[config.mk]
export PLATFORM = ihp-sg13g2
export DESIGN_NAME = regfile_param
export DESIGN_NICKNAME = d
export VERILOG_FILES = /design/src/rtl/regfile_param.sv
export SDC_FILE = /design/constraint.sdc
export NUM_CORES = 1
export LEC_CHECK = 0
export BUFFER_PORTS_ARGS = -buffer_cell sg13g2_buf_2
export CORE_MARGIN = 20
export CORE_UTILIZATION = 55
export CTS_CLUSTER_DIAMETER = 30
export DETAILED_ROUTE_END_ITERATION = 12
export PLACE_DENSITY = 0.79
export SLEW_MARGIN = 5
export SYNTH_ARGS = -nofsm -noshare
export SYNTH_HDL_FRONTEND = slang
export SYNTH_SLANG_ARGS = --single-unit
export TNS_END_PERCENT = 20
[constraint.sdc]
create_clock -name clock -period 1.93 [get_ports clock]
set_input_delay 0.579 -clock clock [delete_from_list [all_inputs] [get_ports clock]]
set_output_delay 0.579 -clock clock [all_outputs]
set_load 0.02 [all_outputs]
[src/rtl/regfile_param.sv]
// Parametrised register file: 1 sync write, 2 comb reads, valid bits, error flag.
// Define REGFILE_BYPASS_EN to forward accepted write data to matching read ports.
module regfile_param #(
  parameter int unsigned DATA_W = 18,
  parameter int unsigned DEPTH  = 9,
  parameter int unsigned ADDR_W = 4
) (
  input  logic              clock,
  input  logic              rst_n,
  input  logic              wrEN,
  input  logic [ADDR_W-1:0] WA,
  input  logic [DATA_W-1:0] WD,
  input  logic              clr,
  input  logic              err_clr,
  input  logic [ADDR_W-1:0] RS1,
  input  logic [ADDR_W-1:0] RS2,
  output logic [DATA_W-1:0] RD1,
  output logic [DATA_W-1:0] RD2,
  output logic              rd1_valid,
  output logic              rd2_valid,
  output logic              addr_err,
  output logic [7:0]        wr_cnt
);

  logic [DATA_W-1:0] mem [DEPTH];
  logic [DEPTH-1:0]  vld;

  logic wa_ok;
  logic rs1_ok;
  logic rs2_ok;
  logic wr_ok;
  logic wr_bad;

  assign wa_ok  = 32'(WA) < DEPTH;
  assign rs1_ok = 32'(RS1) < DEPTH;
  assign rs2_ok = 32'(RS2) < DEPTH;
  assign wr_ok  = wrEN & ~clr & wa_ok;
  assign wr_bad = wrEN & ~clr & ~wa_ok;

  always_ff @(posedge clock or negedge rst_n) begin
    if (!rst_n) begin
      for (int i = 0; i < DEPTH; i++) mem[i] <= '0;
      vld    <= '0;
      wr_cnt <= '0;
    end else if (clr) begin
      for (int i = 0; i < DEPTH; i++) mem[i] <= '0;
      vld    <= '0;
      wr_cnt <= '0;
    end else if (wr_ok) begin
      mem[WA] <= WD;
      vld[WA] <= 1'b1;
      if (wr_cnt != 8'hFF) wr_cnt <= wr_cnt + 8'd1;
    end
  end

  // A set in the same cycle as err_clr wins.
  always_ff @(posedge clock or negedge rst_n) begin
    if (!rst_n) begin
      addr_err <= 1'b0;
    end else if (wr_bad) begin
      addr_err <= 1'b1;
    end else if (err_clr) begin
      addr_err <= 1'b0;
    end
  end

`ifdef REGFILE_BYPASS_EN
  logic byp;
  assign byp = wr_ok & rst_n;
`endif

  always_comb begin
    RD1       = '0;
    rd1_valid = 1'b0;
    if (rs1_ok) begin
      RD1       = mem[RS1];
      rd1_valid = vld[RS1];
    end
`ifdef REGFILE_BYPASS_EN
    if (byp && RS1 == WA) begin
      RD1       = WD;
      rd1_valid = 1'b1;
    end
`endif
  end

  always_comb begin
    RD2       = '0;
    rd2_valid = 1'b0;
    if (rs2_ok) begin
      RD2       = mem[RS2];
      rd2_valid = vld[RS2];
    end
`ifdef REGFILE_BYPASS_EN
    if (byp && RS2 == WA) begin
      RD2       = WD;
      rd2_valid = 1'b1;
    end
`endif
  end

endmodule

==> results of run 1 <==
==> what timing repair did <==
item | CTS | global route
hold endpoints to repair | 0 | 0
setup endpoints to repair | 38 | 38
pin swaps | 25 | 14
setup buffers | 14 | 9
resized for setup | 94 | 33
==> state kept, by name, indices dropped and copies added (netlist names) <==
register	count
wr_cnt	8
mem	162
addr_err	1
vld	9
==> kinds of logic (layout without fill, tap and decap cells) <==
group	count (synthesis)	in the layout	share of synthesized area, %
buf+inv	139	406	8.985
mux	113	113	14.02
simple gates	494	494	19.96
compound gates	263	263	13.02
flops	180	180	44.02
==> layout by cell type (no fill, tap or decap), types with 15 or more instances in the layout <==
master and n:
nand2_1 289, dfrbpq_1 180, a21oi_1 166, buf_1 141, buf_2 108, buf_8 85
mux2_1 75, nor2_1 50, o21ai_1 44, nand2_2 41, mux4_1 38, a21o_1 37
nor2_2 30, nor3_2 29, buf_16 29, inv_1 28, nor3_1 15, a21oi_2 15
==> cell usage after synthesis, types with 32 or more instances <==
| cell type | n |
|---|---|
| nor3_1 | 39 |
| nor2_1 | 77 |
| o21ai_1 | 44 |
| mux4_1 | 38 |
| mux2_1 | 75 |
| dfrbpq_1 | 180 |
| nand2_2 | 38 |
| a21oi_1 | 166 |
| a21o_1 | 37 |
| buf_2 | 32 |
| nand2_1 | 292 |
| buf_8 | 35 |
| buf_1 | 33 |
==> per-stage QoR <==
stage	setup TNS (ns)	hold slack (ns)
floorplan	0	0.2792
CTS	-1.266	0.3005
global route	-3.387	0.2967
global placement	-6.805	0.2772
finish	-1.869	0.3071
detailed placement	-7.694	0.2963
==> worst max-delay path, delay by kind of cell <==
family | cells | cell delay [ns]
mux | 1 | 0.15
simple gates | 1 | 0.19
buf+inv | 4 | 0.30
compound gates | 2 | 0.27
==> cell type report <==
type / instances / area, µm²
Multi-Input combinational cell: 870 / 9718
Clock buffer: 49 / 1504
Fill cell: 1501 / 11070
Sequential cell: 180 / 8818
Inverter: 17 / 97.98
Clock inverter: 12 / 65.32
Timing Repair Buffer: 328 / 4023
==> power by group <==
part	internal (W)	total (W)	switching (W)
Combinational	0.000431	0.000899	0.000467
Sequential	0.00511	0.00514	0.0000296
Clock	0.00248	0.00373	0.00125
Total	0.00802	0.00977	0.00175
==> per-layer routing <==
layer	vias up	part of all wire [%]	GRT usage, %
Metal3	793	41	18.52
Metal4	19	12	2.124
Metal5	-	0.28	0
Metal2	5035	48	32.85
Metal1	4770	-	-
==> worst max-delay path by stage <==
stage / start / endpoint / slack, ns / cells after the start
after global routing: RS1[2] / RD1[11] / -0.16 / 8
after detailed placement: RS2[2] / RD2[9] / -0.29 / 7
after global placement: RS2[2] / RD2[12] / -0.26 / 7
after CTS: RS1[2] / RD1[11] / -0.08 / 9
after floorplan: RS1[2] / RD1[12] / 0.05 / 7
final: RS1[2] / RD1[11] / -0.14 / 8
==> impl_metrics.toml, run 1 <==
[sta]
finalSetupViolations = 37
drv_fanout = 1
fin_crit_ns = 2.067
rsz0062_at_grt = "yes"
finalHoldViolations = 0
worstMarginPinSlew_ns = 0.4640
fmax_mhz = 483.9
setup_ws_ns = -0.1366
min_period_over_period_pct = 107.1
relSlewSlack_pct = 81.49
maxSlewViolCount = 0
fin_worst_skew_ns = 0.001273

[critical_path]
r2r_end = "wr_cnt[4]$_DFFE_PN0P_"
crit_path_end_kind = "output port"
path_common_cell = "buf_16"
required_ns = 1.35
cpMaxStageDelayCell = "nor3_2"
path_class = "primary input to output port"
crit_arrival_ns = 1.49
reg2reg_slack_ns = 0.91
critPathMaxFanout = 5
r2r.worst_path.cells = 4
path_cells = "buf_16, buf_16, buf_16, mux2_1, o21ai_1, nor3_2, a21o_1, buf_8"
critPathLaunchType = "primary input"
reg2reg_from = "wr_cnt[2]$_DFFE_PN0P_"
max_stage_delay_ns = 0.19

[drt]
dr.pass1.iters = 7
wl_per_cell_um = 36.94
vias = 10620
wl_metal2_mm = 25.58
route.detailed.drc = 0
routed_wirelength_mm = 53.78
first_iter_violations = 910
wl_metal3_mm = 21.82
routed_via_density = 7.292
wl_metal4_mm = 6.224
antenna_left = 0

[die]
io_pins = 82
chipWidth_um = 230.9
rows = 49
core_area_um2 = 35300
die_area_um2 = 53290
start_util_pct = 56.76
taps = 0
die_height_um = 230.9

[clock_tree]
clock_path_buffers = 3
cts_num_sinks = 180
hold_buffers = 0
htreeDepth = 5
cts_buffers = 49
clock_latency_ns = 0.38
clockRootBuffer = "buf_8"
cts_tree = "done"
cts.reportedPaths.clkPinSlew_ns = 0.03

[yosys]
ys_ff_latch = 180
synth.cell_area_um2 = 20030
synthFlopType = "dfrbpq_1"
synth_warnings = 1
synth_seq_area_share_pct = 44.02
synth_top_area_share_pct = 44.02
ys_top_cells_by_area = "dfrbpq_1, nand2_1, a21oi_1, mux4_1, mux2_1"
postSynthCellCount = 1189
synth_area_leader_cell = "dfrbpq_1"
syn_nets = 1224
avgSynthCellArea_um2 = 16.85
yosysUniqueCellTypes = 35

[power]
p_total_w = 0.009773
vdd_drop_max_mv = 6.398
leakagePower_nw = 899.5
power.density_nw_per_um2 = 403.4

[hold_path]
min_path_type = "register to register"
min_to = "addr_err$_DFFE_PN0P_"
hp-start = "addr_err$_DFFE_PN0P_"
hold_depth = 2

[grt]
grtUsageTotal_pct = 12.91
grt_pass1_vias = 10200
grt_first_pass_wirelength_mm = 78.88
gr-total-overflow = 0
grt_start_max_net_pins = 17
antenna_found_initial = 0

[final_layout]
nets = 1481
fin_util_pct = 68.64
design_area_um2 = 24230
antenna-diode-count = 0
fin_cells = 1456
syn2layout_area_growth_pct = 20.93
final_layout_size_suffix_gt1_share_pct = 24.59

[placed_design]
postPlaceCellArea_um2 = 21360
hpwl_mm = 36.66
io_buffers = 81
post-place-ws_ns = -0.2937
place_inst = 1374
place_congestion = 0.5051

[run_status]
outcome = "complete, but fails checks"
violations = "fanout limit, setup timing"

[run]
cap_violations = 0
(Power assumes the default switching activity.)
==> run 2: changes to the inputs <==
--- a/config.mk
+++ b/config.mk
@@ -5,12 +5,14 @@
 export SDC_FILE = /design/constraint.sdc
 export NUM_CORES = 1
 export LEC_CHECK = 0
+export ABC_AREA = 1
+export ABC_CLOCK_PERIOD_IN_PS = 1930
 export BUFFER_PORTS_ARGS = -buffer_cell sg13g2_buf_2
 export CORE_MARGIN = 20
 export CORE_UTILIZATION = 55
 export CTS_CLUSTER_DIAMETER = 30
 export DETAILED_ROUTE_END_ITERATION = 12
-export PLACE_DENSITY = 0.79
+export PLACE_DENSITY = 0.8
 export SLEW_MARGIN = 5
 export SYNTH_ARGS = -nofsm -noshare
 export SYNTH_HDL_FRONTEND = slang
==> run 2 against run 1 <==
Against the previous run:
- combinational power grew 7.9%
- the flow still finishes with violations (fanout limit, setup timing)
- clock-buffer cell count is the same
- via count grew 8.2%
- non-clock buffer count shrank 3
==> impl_metrics.toml, run 2 <==
[sta]
worstMarginPinSlew_ns = 0.5131
maxSlewViolCount = 0
setup_ws_ns = -0.06888
rsz0062_at_grt = "yes"
finalSetupViolations = 30
min_period_over_period_pct = 103.6
drv_fanout = 1
fin_crit_ns = 1.999
relSlewSlack_pct = 79.54
fmax_mhz = 500.3
finalHoldViolations = 0
fin_worst_skew_ns = 0.002482

[die]
io_pins = 82
die_area_um2 = 51740
start_util_pct = 56.90
rows = 48
taps = 0
chipWidth_um = 227.5
core_area_um2 = 33970
die_height_um = 227.5

[clock_tree]
cts_buffers = 49
clockRootBuffer = "buf_8"
clock_latency_ns = 0.37
cts_tree = "done"
cts.reportedPaths.clkPinSlew_ns = 0.03
htreeDepth = 5
clock_path_buffers = 3
cts_num_sinks = 180

[hold_path]
min_path_type = "register to register"

[final_layout]
layout_common_cells = "o21ai_1, nand2_1, dfrbpq_1"
final_common_cell = "o21ai_1"
antenna-diode-count = 0
nets = 1681
fin_cells = 1656
syn2layout_area_growth_pct = 24.32
final_layout_size_suffix_gt1_share_pct = 24.03
largest_register_ffs = 162
reg_top3 = "mem x162, vld x9, wr_cnt x8"
top_register = "mem"

[grt]
gr-total-overflow = 0
grtUsagemetal2_pct = 33.50
grt_pass1_vias = 10940
grtUsageTotal_pct = 13.35
grt_start_max_net_pins = 17
metal4_usage_pct = 1.526
grt_first_pass_wirelength_mm = 79.21
use_metal3_pct = 19.94
top_usage_layer = "Metal2"
antenna_found_initial = 0

[run_status]
outcome = "complete, but fails checks"
violations = "fanout limit, setup timing"

[yosys]
postSynthCellCount = 1386
synth_warnings = 1
synth_area_leader_cell = "dfrbpq_1"
synth.cell_area_um2 = 19330
synth_top_area_share_pct = 45.63
synth_seq_area_share_pct = 45.63
yosysMostFrequentCell = "o21ai_1"
yosysUniqueCellTypes = 23
syn_nets = 1421
synthFlopType = "dfrbpq_1"
ys_ff_latch = 180
synth_commonest_cells = "o21ai_1, nand2_1, dfrbpq_1"
ys_top_cells_by_area = "dfrbpq_1, o21ai_1, nand2_1, nand3_1, a21oi_1"
avgSynthCellArea_um2 = 13.94

[drt]
route.detailed.drc = 0
wl_per_cell_um = 31.94
wl_metal4_mm = 6.068
routed_wirelength_mm = 52.89
dr.pass1.iters = 5
wl_metal3_mm = 21.97
antenna_left = 0
wl_metal2_mm = 24.54
routed_via_density = 6.938
first_iter_violations = 1115
vias = 11490

[power]
leakagePower_nw = 830.5
p_total_w = 0.009794
vdd_drop_max_mv = 8.800
power.density_nw_per_um2 = 407.6

[placed_design]
post-place-ws_ns = -0.1781
place_inst = 1588
io_buffers = 81
place_congestion = 0.5378
hpwl_mm = 38.16

[critical_path]
path_class = "primary input to output port"
path_cells = "buf_16, inv_8, buf_16, buf_8, a21oi_1, o21ai_1, nand3_1, nand3_1, o21ai_1, buf_2"
critPathLaunchType = "primary input"
max_stage_delay_ns = 0.15
crit_path_end_kind = "output port"
cpMaxStageDelayCell = "nand3_1"
required_ns = 1.35
crit_arrival_ns = 1.42
critPathMaxFanout = 8

[run]
cap_violations = 0
run 2: path summary, 6_finish.rpt:
path / start / to / slack, ns / cells past startpoint
setup reg to reg: wr_cnt[0]$_DFFE_PN0P_ / wr_cnt[1]$_DFFE_PN0P_ / 0.76 / 7
hold / removal: mem[86]$_DFFE_PN0P_ / mem[86]$_DFFE_PN0P_ / 0.29 / 2
hold reg to reg: mem[86]$_DFFE_PN0P_ / mem[86]$_DFFE_PN0P_ / 0.29 / 2
setup / recovery: RS2[2] / RD2[9] / -0.07 / 10
max in group asynchronous: rst_n / mem[149]$_DFFE_PN0P_ / 0.91 / 3
min in group asynchronous: rst_n / mem[34]$_DFFE_PN0P_ / 0.61 / 2
run 2: cells by family after synthesis:
group,synth area share [%]
AND/OR/NAND/NOR,22.24
AO/OA/AOI/OAI,20.43
flip-flops,45.63
buffers and inverters,11.71
run 2: worst max-delay path, delay by kind of cell:
family / cells / cell delay [ns]
AOI/OAI and AO/OA: 3 / 0.27
buffers and inverters: 5 / 0.38
and+or+nand+nor: 2 / 0.20
run 2: per-stage QoR:
| step | utilization, % | setup TNS, ns | area, µm² | hold WS, ns |
|---|---|---|---|---|
| detailed placement | 62.60 | -4.613 | 21260 | 0.2812 |
| global route | 70.74 | -3.388 | 24030 | 0.2968 |
| floorplan | - | 0 | 19330 | 0.2670 |
| finish | 70.74 | -1.097 | 24030 | 0.2859 |
| global placement | 62.60 | -3.916 | 21260 | 0.2775 |
| CTS | 69.56 | -0.4484 | 23630 | 0.2890 |
run 2: metal layers:
metal	vias to the layer above	part of all wire [%]
Metal1	5260	-
Metal2	5334	46
Metal5	-	0.59
Metal3	858	42
Metal4	37	11
run 2: where the power goes:
group	switching [W]	total, W	internal (W)
Combinational	0.000579	0.000970	0.000391
Sequential	0.0000201	0.00512	0.00510
Clock	0.00122	0.00370	0.00248
run 2: area by class of cell:
class                           count  area [µm²]
Clock buffer                       49        1504
Clock inverter                     12       65.32
Fill cell                        1487        9937
Inverter                          147       914.5
Multi-Input combinational cell    943        8442
Sequential cell                   180        8818
Timing Repair Buffer              325        4284
run 2: timing repair:
item                       in CTS  in global routing
setup endpoints to repair      38                 38
gates cloned                    0                  0
pin swaps                      36                 23
gates resized for setup       102                 41
setup buffers                   5                  2
hold buffers                    0                  0
==> run 3: changes to the inputs <==
==> constraint.sdc (replaced) <==
create_clock -name clock -period 1.93 [get_ports clock]
set_input_delay 0.386 -clock clock [delete_from_list [all_inputs] [get_ports clock]]
set_output_delay 0.386 -clock clock [all_outputs]
set_load 0.02 [all_outputs]
==> run 3 against run 2 <==
Against the previous run:
- the run ends with fanout limit unresolved
- combinational power shrank 24%
- hold slack lost 0.085 ns
- utilization shrank 6.1 points
- wire length shrank 8.0%
- critical endpoint is now RD2[15]
- first-iteration DRC count shrank 27%
- global-route usage shrank 0.79 points
==> impl_metrics.toml, run 3 (synthesis gave the netlist of run 2 again) <==
[sta]
maxSlewViolCount = 0
fmax_mhz = 545.6
min_period_over_period_pct = 94.97
finalSetupViolations = 0
fin_worst_skew_ns = 0.0009468
fin_setup_tns_ns = 0
relSlewSlack_pct = 81.27
fin_crit_ns = 1.833
drv_fanout = 1
finalHoldViolations = 0
worstMarginPinSlew_ns = 0.4696
setup_ws_ns = 0.09704

[hold_path]
min_path_type = "primary input to register"
hold_depth = 3
min_to = "addr_err$_DFFE_PN0P_"
hp-start = "err_clr"

[final_layout]
fillers = 1687
design_area_um2 = 21940
antenna-diode-count = 0
reg_top3 = "mem x162, vld x9, wr_cnt x8"
layout_common_cells = "o21ai_1, nand2_1, dfrbpq_1"
largest_register_ffs = 162
final_common_cell = "o21ai_1"
nets = 1647
final_layout_size_suffix_gt1_share_pct = 16.03
fin_util_pct = 64.60
syn2layout_area_growth_pct = 13.54
multi_input_area_um2 = 8246
top_register = "mem"
regArea_um2 = 8818

[placed_design]
postPlaceCellArea_um2 = 20370
hpwl_mm = 37.22
place_congestion = 0.5251
post-place-ws_ns = 0.09049
io_buffers = 81

[grt]
use_metal3_pct = 19.53
grtUsagemetal2_pct = 31.42
metal4_usage_pct = 0.6648
gr-total-overflow = 0
grtUsageTotal_pct = 12.56
antenna_found_initial = 0
grt_start_max_net_pins = 17
grt_pass1_vias = 10550
top_usage_layer = "Metal2"
grt_first_pass_wirelength_mm = 75.16

[drt]
antenna_left = 0
routed_via_density = 6.781
wl_per_cell_um = 29.99
routed_wirelength_mm = 48.64
first_iter_violations = 816
wl_metal2_mm = 22.50
wl_metal3_mm = 21.24
route.detailed.drc = 0
dr.pass1.iters = 5
vias = 11000
wl_metal4_mm = 4.775

[clock_tree]
cts_num_sinks = 180
cts_resized = 0
cts_tree = "done"
clock_latency_ns = 0.37
htreeDepth = 5
cts.reportedPaths.clkPinSlew_ns = 0.03
cts_buffers = 49
clockRootBuffer = "buf_8"
hold_buffers = 0
clock_path_buffers = 3
cts_setup_buffers = 0

[critical_path]
max_stage_delay_ns = 0.22
reg2reg_slack_ns = 0.80
r2r_end = "wr_cnt[4]$_DFFE_PN0P_"
cpLargestDelayFamily = "buffers and inverters"
crit_buf_inv = 4
reg2reg_from = "wr_cnt[0]$_DFFE_PN0P_"
required_ns = 1.54
cp.depth = 10
crit_path_end_kind = "output port"
cpMaxStageDelayCell = "buf_1"
critPathLaunchType = "primary input"
crit_start = "RS2[0]"
path_class = "primary input to output port"
r2r.worst_path.cells = 7
crit_arrival_ns = 1.45
critPathMaxFanout = 8
path_cells = "buf_2, buf_1, buf_2, nand2_1, o21ai_1, a22oi_1, nand2_1, nand3_1, nand2_1, buf_2"

[power]
power.density_nw_per_um2 = 435.3
vdd_drop_max_mv = 7.268
leakagePower_nw = 893.0
p_total_w = 0.009551

[run_status]
violations = "fanout limit"
outcome = "complete, but fails checks"

[die]
io_pins = 82
die_area_um2 = 51740
chipWidth_um = 227.5
taps = 0
core_area_um2 = 33970
start_util_pct = 56.90
die_height_um = 227.5
rows = 48

[run]
cap_violations = 0
## run 3: changes by cell type in the layout (fill, tap and decap cells not counted), moves of 8 or more
cell,before,now
buf_2,125,112
nand2_1,247,255
nand2_2,72,64
buf_8,94,40
buf_4,18,3
a21oi_2,30,0
buf_16,31,16
a21oi_1,87,117
buf_1,106,169
## run 3: per-stage QoR
stage	hold WS, ns	instances
6_report	0.2014	1622
5_1_grt	0.1840	1622
4_1_cts	0.1896	1622
3_5_place_dp	0.2817	1561
3_3_place_gp	0.2772	1561
2_1_floorplan	0.2670	1386
## run 3: metal layers
layer   vias to the layer above  share of wire (%)
Metal5                        -               0.25
Metal4                       17                9.8
Metal3                      697                 44
Metal2                     5098                 46
Metal1                     5187                  -
## run 3: report_power, final
part	internal, W	switching, W
Clock	0.00248	0.00121
Sequential	0.00510	0.0000199
Combinational	0.000224	0.000516
## run 3: worst max path at each step
stage,end,slack (ns)
after detailed placement,RD1[6],0.09
after global placement,RD2[15],0.11
final,RD2[15],0.1
after global routing,RD1[6],-0.003
after floorplan,RD1[0],0.37
after CTS,RD1[6],0.06
## run 3: final cells by class
cell class | instances | area share (%)
Clock buffer | 49 | 6.855
Inverter | 147 | 3.911
Timing Repair Buffer | 291 | 11.17
Sequential cell | 180 | 40.19
Multi-Input combinational cell | 943 | 37.58
Clock inverter | 12 | 0.2977
## run 3: tightest hold or removal path, stage by stage
cell and delay (ns):
buf_2 0.05, nand2b_1 0.06, o21ai_1 0.04
